## config.mk

```make
export PLATFORM = asap7
export DESIGN_NAME = serial_subtractor_ctrl
export DESIGN_NICKNAME = d
export VERILOG_FILES = /design/src/rtl/serial_subtractor_ctrl.sv
export SDC_FILE = /design/constraint.sdc
export NUM_CORES = 1
export LEC_CHECK = 0
export BUFFER_PORTS_ARGS = -buffer_cell BUFx3_ASAP7_75t_R
export CAP_MARGIN = 30
export CORE_MARGIN = 1.2
export CORE_UTILIZATION = 57
export CORNER = WC
export CTS_CLUSTER_SIZE = 30
export DETAILED_ROUTE_END_ITERATION = 10
export GPL_ROUTABILITY_DRIVEN = 1
export GPL_TIMING_DRIVEN = 0
export PLACE_DENSITY = 0.78
export SYNTH_ARGS = -nofsm -noshare
export SYNTH_HDL_FRONTEND = slang
export SYNTH_HIERARCHICAL = 1
export SYNTH_MINIMUM_KEEP_SIZE = 0
export SYNTH_SLANG_ARGS = --single-unit
```

## constraint.sdc

```tcl
# times in ps, capacitances in fF
create_clock -name clk -period 440 [get_ports clk]
set_clock_uncertainty 20 [all_clocks]
set_input_delay 88 -clock clk [delete_from_list [all_inputs] [get_ports clk]]
set_output_delay 88 -clock clk [all_outputs]
set_load 3 [all_outputs]
```

## src/rtl/serial_subtractor_ctrl.sv

```systemverilog
// Bit-serial subtractor: diff = a - b, one bit per clock, LSB first, through one shared
// full-subtract cell built from two NAND-only half subtractors and a borrow flop.

module half_subtractor_nand (
    input  logic x,
    input  logic y,
    output logic d,
    output logic bo
);
    logic n1, n2, n3;

    // d = x ^ y from four NANDs; borrow = ~x & y reuses n3 = ~(~x & y).
    assign n1 = ~(x & y);
    assign n2 = ~(x & n1);
    assign n3 = ~(y & n1);
    assign d  = ~(n2 & n3);
    assign bo = ~(n3 & n3);
endmodule

module serial_subtractor_ctrl #(
    parameter int WIDTH = 8
) (
    input  logic             clk,
    input  logic             rst,
    input  logic             start,
    input  logic [WIDTH-1:0] a,
    input  logic [WIDTH-1:0] b,
    output logic             busy,
    output logic             done,
    output logic [WIDTH-1:0] diff,
    output logic             bout
);
    localparam int CW = $clog2(WIDTH + 1);

    typedef enum logic [1:0] {IDLE, RUN, DONE} state_t;

    state_t           state, state_next;
    logic [WIDTH-1:0] sa, sb, sr, sr_next;
    logic             borrow;
    logic [CW-1:0]    cnt;
    logic             d1, b1, d, b2, bnext;
    logic             accept, last;

    half_subtractor_nand u_hs0 (.x(sa[0]), .y(sb[0]), .d(d1), .bo(b1));
    half_subtractor_nand u_hs1 (.x(d1),    .y(borrow), .d(d), .bo(b2));

    // OR of the two partial borrows, kept in NAND form.
    assign bnext  = ~(~b1 & ~b2);
    assign accept = start && (state == IDLE || state == DONE);
    assign last   = (state == RUN) && (cnt == CW'(WIDTH - 1));

    generate
        if (WIDTH == 1) begin : g_sr_one
            assign sr_next = d;
        end else begin : g_sr_many
            assign sr_next = {d, sr[WIDTH-1:1]};
        end
    endgenerate

    // NOTE: state registers use non-blocking assignments so every flop samples pre-edge values.
    always_ff @(posedge clk or posedge rst) begin
        if (rst) state <= IDLE;
        else     state <= state_next;
    end

    // NOTE: every output of this block gets a default first, so no path can infer a latch.
    always_comb begin
        state_next = state;
        unique case (state)
            IDLE:    if (start) state_next = RUN;
            RUN:     if (last)  state_next = DONE;
            DONE:    state_next = start ? RUN : IDLE;
            default: state_next = IDLE;
        endcase
    end

    assign busy = (state == RUN);
    assign done = (state == DONE);

    // NOTE: all datapath flops are reset, so an aborted operation leaves no stale result behind.
    always_ff @(posedge clk or posedge rst) begin
        if (rst) begin
            sa     <= '0;
            sb     <= '0;
            sr     <= '0;
            borrow <= 1'b0;
            cnt    <= '0;
            diff   <= '0;
            bout   <= 1'b0;
        end else if (accept) begin
            sa     <= a;
            sb     <= b;
            borrow <= 1'b0;
            cnt    <= '0;
        end else if (state == RUN) begin
            sr     <= sr_next;
            sa     <= sa >> 1;
            sb     <= sb >> 1;
            borrow <= bnext;
            cnt    <= cnt + CW'(1);
            if (last) begin
                diff <= sr_next;
                bout <= bnext;
            end
        end
    end
endmodule

```

==> impl_results.md, run 1 <==
* Outcome: finished, final reports clean
* M4 wire length at 43 um
* Yosys warning total at 34
* Post-synth design cell area at 26.43 um^2
* Area growth syn-to-layout at 27.02%
* Skew-Pair Late Insertion Delay at 79 ps
* MaxCap Viol Count at 0
* CP max-delay cell: DFFASRHQNx1
* WP data arrival at 452 ps
* Htree depth at 2
* Final hold violation count at 0
* Worst Hold Class: input pin to async pin
* Max-slew headroom at 71.49%
* Design Power at 0.4059 mW
* Vias per inst at 6.026
* DRT iter0 DRCs at 49
* Vias at 1820
* CP dominant cell by count: BUFx2
* Vias in the first global route at 1815
* WS Path Type: flop to flop
* Sequential fraction of the synthesis area at 55.93%
* Fraction of layout cells with a size suffix above 1 at 31.10%
* Cts bufs inserted at 5
* Worst-margin pin slew at 91.23 ps
* Clock buffer depth at 2
* Tcrit/Tclk final at 95.71%
* Largest family of logic cells by synthesized area: compound AO/OA/AOI/OAI gates
* Cells after Synth at 173
* P per Cell Area at 12090 nW/um^2
* Xor/xnor share of the synthesized area at 1.324%
* Largest net degree at the start of global routing at 18
* Slew Viols, Final at 0
* Critical path cell sequence: BUFx2, NAND2x1, AND2x2, BUFx2, AO21x1
* Fmax at 2.375 GHz
* Highest-count cells in the layout ignoring fill and taps: DFFASRHQNx1, TIEHIx1, INVx1, BUFx3, BUFx2
* Routed wl M3 at 243 um
* Detail Placement HPWL at 362.1 um
* Seq cells post-synth at 39
* Pleak at 307.3 nW
* Crit-path max FO at 10
* CTS tree: built
* Final setup violation count at 0
* Overflow after GRT at 0
* Final wirelength at 476 um
* All-Layer GR Usage at 7.261%
* Post-synthesis cell type count at 22
* Initial Utilization at 60.43%
* Root Buffer: BUFx2
* Crit path launch type: flop
* DIE WIDTH at 9.209 um
* # IOs at 30
* Die Y at 9.209 um
* Routability congestion estimate at 0.5146
* Num rows at 24
* Simple-Gate Fraction of Synth Area at 11.97%
* Post-synthesis compound-gate area fraction at 21.24%
* DRT Pass-1 Iters at 2
* PortBufs at 29
* Routed wire per std cell at 1.576 um
* Slowest stage delay, CP at 113 ps
* CTS sink count at 39
* Minimum clock period at 421.1 ps
* RSZ-0062 raised after global routing: no
* ANT nets after route at 0
* Die area at 84.81 um^2
* First-pass GRT wire length at 801 um
* CP Data Required Time at 471 ps
* WL M2 at 167 um
* Clock transition at path regs at 58 ps
* Setup TNS at 0 ps
* Placeable core area at 43.74 um^2
* Drt drc at 0
* Ant. Diodes at 0
* Adder-Cell Fraction of Synth Area at 0%
* Nets at 272
* CP Capture Type: flop
* Mean Syn Cell Area at 0.1528 um^2
* Peak VDD IR at 2.929 mV
[final timing paths]
| path | depth (start not counted) | slack (ps) | endpoint | startpoint |
|---|---|---|---|---|
| min reg2reg | 1 | 62 | sa[5] | sa[5] |
| min in group clk | 2 | 13 | sa[6] | a[6] |
| max reg2reg | 5 | 19 | sb[2] | state[0] |
| min | 3 | 9 | diff[3] | rst |
| max | 5 | 19 | sb[2] | state[0] |
| max in group asynchronous | 5 | 258 | sa[7] | rst |
[logic make-up (layout without fill, tap and decap cells)]
| group | after synthesis | in the layout |
|---|---|---|
| compound gates | 52 | 52 |
| xor+xnor | 2 | 2 |
| buf+inv | 44 | 87 |
| flops | 39 | 39 |
| other cells | 1 | 39 |
| simple gates | 35 | 35 |
[state kept, by name, indices dropped and copies added (netlist names)]
register	cells
borrow	1
bout	1
cnt	4
diff	8
sa	8
sb	8
sr	7
state	2
[power breakdown]
part           internal [mW]  switching (mW)  total, mW
sequential             0.140          0.0243      0.164
clock                 0.0233          0.0264     0.0497
combinational         0.0953          0.0966      0.192
[Yosys cell counts (all sizes together)]
cell type  number  area share (%)
AOI21          12             5.3
AND3           10             3.3
OR5             1            0.50
DFFASRHQN      39              56
AO21           12             4.0
OAI21           1            0.44
XOR2            2             1.3
AND2            6             2.0
OR3             2            0.66
BUF            10             3.5
TIEHI           1            0.17
INV            34             5.9
NAND2          12             4.0
OA211           1            0.44
OR4             1            0.44
OA21           11             4.2
OR2             3             1.1
AOI211          1            0.66
AO32           14             6.2
[per-stage QoR]
stage                     setup slack [ps]  hold slack [ps]  area, um^2  util [%]  instances
after floorplan                      53.86            59.41       28.10         -        211
after global routing                 1.976            4.352       33.58     76.77        302
after detailed placement             34.37            63.31       32.46     74.20        290
after global placement               40.92            61.90       32.03     73.23        288
final                                18.88            9.120       33.58     76.77        302
after CTS                            6.067            9.037       33.42     76.40        300
[timing repair]
action	in CTS	in global routing
hold endpoints to repair	7	0
endpoints found under the setup margin	1	1
hold buffers	1	0
gates resized for setup	0	1
setup buffers	1	2
[worst max-delay path, delay by kind of cell, from the launching register on]
kind	cells	cell delay, ps
buf+inv	2	115
simple gates	2	103
compound gates	1	41
flops	1	113
[layer usage]
| layer | up-vias | global-route usage (%) | part of all wire (%) |
|---|---|---|---|
| M7 | - | 0 | 0 |
| M6 | 0 | 0 | 0 |
| M5 | 0 | 3.338 | 4.6 |
| M4 | 23 | 2.220 | 9.0 |
| M3 | 113 | 14.69 | 51 |
| M2 | 994 | 15.19 | 35 |
| M1 | 690 | - | - |
[area by class of cell]
type,count,area [um^2]
inverters,34,1.589
fillers,224,10.16
tie cells,39,1.706
repair buffers,35,3.237
multi-input cells,89,9.127
well taps,48,1.400
clock buffers,7,0.7436
clock inverters,1,0.07290
plain buffers,10,0.9185
flip-flops and latches,39,14.78
Power figures use the tool's default switching activity.
==> inputs of run 2 (changes only) <==
--- a/config.mk
+++ b/config.mk
@@ -15,6 +15,7 @@
 export GPL_ROUTABILITY_DRIVEN = 1
 export GPL_TIMING_DRIVEN = 0
 export PLACE_DENSITY = 0.78
+export RECOVER_POWER = 50
 export SYNTH_ARGS = -nofsm -noshare
 export SYNTH_HDL_FRONTEND = slang
 export SYNTH_HIERARCHICAL = 1
==> run 2 against run 1 <==
Net effect: via count rose by 0.11%; largest power group unchanged; critical path type unchanged; worst setup slack got worse by 4.1 ps; die area did not move; wire length rose by 0.21%; combinational power barely moved; clock power barely moved; largest cell class unchanged; sequential power barely moved.
==> impl_results.md, run 2 (synthesis gave the netlist of run 1 again) <==
* Outcome: finished, final reports clean
* Die Y at 9.209 um
* Ant. Diodes at 0
* Overflow after GRT at 0
* Crit path launch type: flop
* First-pass GRT wire length at 801 um
* Num rows at 24
* Setup TNS at 0 ps
* WS Path Type: flop to flop
* Tcrit/Tclk final at 96.65%
* WP data arrival at 457 ps
* Clock buffer depth at 2
* CP max-delay cell: DFFASRHQNx1
* CP bufs+invs at 2
* CTS sink count at 39
* Highest-count cells in the layout ignoring fill and taps: DFFASRHQNx1, TIEHIx1, INVx1, BUFx3, BUFx2
* CP dominant cell by count: BUFx2
* Largest net degree at the start of global routing at 18
* All-Layer GR Usage at 7.261%
* Max-slew headroom at 62.95%
* Fraction of layout cells with a size suffix above 1 at 30.71%
* Area growth syn-to-layout at 25.92%
* Critical path cell sequence: BUFx2, NAND2x1, AND2x2, BUFx2, AO21x1
* FILL cells at 232
* Root Buffer: BUFx2
* Slew Viols, Final at 0
* Htree depth at 2
* Crit-path max FO at 10
* Final worst setup slack at 14.76 ps
* Worst-margin pin slew at 118.6 ps
* Routability congestion estimate at 0.5146
* Largest regs: diff: 8 flops, sa: 8 flops, sb: 8 flops
* Initial Utilization at 60.43%
* Final setup violation count at 0
* Slowest stage delay, CP at 115 ps
* Pleak at 299.9 nW
* Final hold violation count at 0
* Vias at 1822
* Worst Hold Class: input pin to flop
* ANT nets after route at 0
* Peak VDD IR at 2.931 mV
* MaxCap Viol Count at 0
* Minimum clock period at 425.2 ps
* Fmax at 2.352 GHz
* Die area at 84.81 um^2
* Nets at 272
* DRT Pass-1 Iters at 2
* CP Capture Type: flop
* PortBufs at 29
* Final wirelength at 477 um
* Detail Placement HPWL at 362.1 um
* Cts bufs inserted at 5
* Hold_sp: a[6]
* Place WS at 34.37 ps
* Drt drc at 0
* CTS tree: built
* # IOs at 30
* DIE WIDTH at 9.209 um
* Worst Setup SP: state[0]
* Reg2reg start: state[0]
* Clock transition at path regs at 55 ps
* Vias per inst at 6.033
* Routed wire per std cell at 1.579 um
* Placeable core area at 43.74 um^2
* P per Cell Area at 12170 nW/um^2
* Skew-Pair Late Insertion Delay at 79 ps
* Kind of cell adding the most delay to the critical path: buffers and inverters
* CP Data Required Time at 471 ps
* RSZ-0062 raised after global routing: no
* Vias in the first global route at 1815
* DRT iter0 DRCs at 49
* Hold WS at 12.87 ps
-- run 2: final timing paths --
| path | endpoint | slack, ps | cells after the start |
|---|---|---|---|
| min in group asynchronous | diff[3] | 22 | 3 |
| max in group asynchronous | sa[7] | 150 | 5 |
| min reg2reg | sa[5] | 62 | 1 |
| max reg2reg | sb[2] | 15 | 5 |
| max | sb[2] | 15 | 5 |
| min | sa[6] | 13 | 2 |
-- run 2: area by class of cell --
class	instances	area [um^2]	share of cell area, %
well taps	48	1.400	4.205
clock inverters	1	0.07290	0.2190
flip-flops and latches	39	14.78	44.42
clock buffers	7	0.7436	2.234
repair buffers	35	2.960	8.892
plain buffers	10	0.9185	2.760
multi-input cells	89	9.127	27.42
inverters	34	1.575	4.731
tie cells	39	1.706	5.125
-- run 2: power breakdown --
part	leakage (nW)	switching, mW	internal, mW
Combinational	191	0.0964	0.0947
Sequential	95.9	0.0243	0.140
Clock	13.3	0.0264	0.0233
Total	300	0.147	0.258
-- run 2: repair_timing --
item,4_1_cts,5_1_grt
hold buffers,1,0
endpoints found under the hold margin,7,0
gates resized for setup,0,1
setup buffers,1,2
setup endpoints to repair,1,1
-- run 2: stage by stage --
step	power [mW]	utilization, %	cell area [um^2]	std cells
finish	0.4051	76.10	33.29	302
global route	0.4209	76.10	33.29	302
CTS	0.4053	76.40	33.42	300
floorplan	0.3174	-	28.10	211
global placement	0.3496	73.23	32.03	288
detailed placement	0.3558	74.20	32.46	290
-- run 2: routing by layer --
metal  up-vias  wire (um)  track usage, %
M1         690          -               -
M2         993        167           15.19
M3         116        243           14.69
M4          23         43           2.220
M5           0         22           3.338
M6           0          0               0
M7           -          0               0
==> inputs of run 3 (changes only) <==
--- a/config.mk
+++ b/config.mk
@@ -15,7 +15,8 @@
 export GPL_ROUTABILITY_DRIVEN = 1
 export GPL_TIMING_DRIVEN = 0
 export PLACE_DENSITY = 0.78
-export RECOVER_POWER = 50
+export RECOVER_POWER = 25
+export SLEW_MARGIN = 25
 export SYNTH_ARGS = -nofsm -noshare
 export SYNTH_HDL_FRONTEND = slang
 export SYNTH_HIERARCHICAL = 1
==> run 3 against run 2 <==
Net effect: cell count is the same; wire length shrank 3.4%; fmax grew 0.30%; via count shrank 1.3%; sequential share of layout area grew 0.29 points; count of clock-buffer cells in the layout shrank 2; register-to-register slack is essentially flat; hold slack lost 3.5 ps; worst setup slack gained 1.3 ps; power shrank 2.5%; utilization shrank 0.50 points; die area is the same.
==> impl_results.md, run 3 (synthesis gave the netlist of run 1 again) <==
* DRT Pass-1 Iters at 3
* # IOs at 30
* Outcome: finished, final reports clean
* Nets at 272
* Tcrit/Tclk final at 96.36%
* Final setup violation count at 0
* Final hold violation count at 0
* Area growth syn-to-layout at 25.09%
* Vias in the first global route at 1787
* Crit path launch type: flop
* Overflow after GRT at 0
* Routability congestion estimate at 0.5146
* ANT nets after route at 0
* Placeable core area at 43.74 um^2
* Post-DP Area at 32.46 um^2
* First-pass GRT wire length at 794 um
* WP data arrival at 458 ps
* CTS tree: built
* Largest regs: diff: 8 flops, sa: 8 flops, sb: 8 flops
* All-Layer GR Usage at 7.145%
* Max-slew headroom at 61.36%
* Peak VDD IR at 2.293 mV
* Hold WS at 9.382 ps
* Psw at 0.1482 mW
* Largest net degree at the start of global routing at 17
* Pleak at 294.3 nW
* Vias per inst at 5.957
* Worst-margin pin slew at 123.6 ps
* Clock buffer depth at 2
* Die area at 84.81 um^2
* PortBufs at 29
* P per Cell Area at 11950 nW/um^2
* Gate power share at 48.5%
* Final instance area at 33.07 um^2
* Ant. Diodes at 0
* Slew Viols, Final at 0
* MaxCap Viol Count at 0
* Minimum clock period at 424.0 ps
* Drt drc at 0
* P_int at 0.2466 mW
* Worst Hold Class: input pin to flop
* DRT iter0 DRCs at 44
* CTS sink count at 39
* Switching share of power at 37.51%
* CP Capture Type: flop
* RSZ-0062 raised after global routing: no
* CP Data Required Time at 474 ps
* Cts bufs inserted at 5
* Final wirelength at 461 um
* DIE WIDTH at 9.209 um
* Setup TNS at 0 ps
* Fmax at 2.359 GHz
* Skew-Pair Late Insertion Delay at 82 ps
* Clock transition at path regs at 58 ps
* Num rows at 24
* Routed wire per std cell at 1.526 um
* Fraction of layout cells with a size suffix above 1 at 30.71%
* Clk network pwr share at 10.1%
* Highest-count cells in the layout ignoring fill and taps: DFFASRHQNx1, TIEHIx1, INVx1, BUFx3, BUFx2
* Detail Placement HPWL at 357.4 um
* WS Path Type: flop to flop
* Initial Utilization at 60.43%
* Vias at 1799
* Sequential share of power at 41.4%
* Htree depth at 2
* Crit-path max FO at 10
* Die Y at 9.209 um
* Root Buffer: BUFx2
[run 3: area by class of cell]
cell class              count  area (um^2)
fillers                   219        10.67
clock inverters             3       0.2333
well taps                  48        1.400
clock buffers               5       0.3645
repair buffers             35        2.960
flip-flops and latches     39        14.78
inverters                  34        1.575
multi-input cells          89        9.127
plain buffers              10       0.9185
tie cells                  39        1.706
[run 3: critical path: stages (launching register included)]
cell and delay [ps]:
DFFASRHQNx1 114, BUFx2 52, NAND2x1 48, AND2x2 57, BUFx2 62, AO21x1 41
[run 3: repair_timing]
action | CTS | global route
resized for setup | 0 | 1
gates cloned | 0 | 0
setup buffers | 1 | 2
hold buffers | 1 | 0
endpoints found under the setup margin | 1 | 1
hold endpoints to repair | 8 | 0
[run 3: metal layers]
layer | GRT usage (%) | wire (um)
M2 | 15.36 | 171
M3 | 13.93 | 227
M4 | 2.645 | 40
M5 | 3.044 | 21
M6 | 0 | 0
M7 | 0 | 0
[run 3: final timing paths]
kind,end,from,slack (ps),depth (start not counted)
worst max-delay path,sb[2],state[0],16,5
worst min-delay path,sa[6],a[6],9,2
worst max register to register,sb[2],state[0],16,5
worst min register to register,sa[2],sa[2],61,1
max in group asynchronous,sb[6],rst,233,4
min in group asynchronous,diff[0],rst,27,3
[run 3: power groups by stage]
stage / registers (mW) / clock network [mW] / logic, mW
floorplan: 0.164 / 0 / 0.154
global placement: 0.167 / 0 / 0.183
detailed placement: 0.168 / 0 / 0.188
CTS: 0.164 / 0.0403 / 0.191
global route: 0.166 / 0.0428 / 0.202
finish: 0.163 / 0.0399 / 0.192
[run 3: metrics by stage]
stage	utilization (%)	power, mW	cells	setup slack (ps)
2_1_floorplan	-	0.3174	211	53.86
3_3_place_gp	73.23	0.3496	288	40.92
3_5_place_dp	74.20	0.3556	290	34.18
4_1_cts	75.90	0.3952	300	2.491
5_1_grt	75.60	0.4110	302	0.7263
6_report	75.60	0.3950	302	16.03
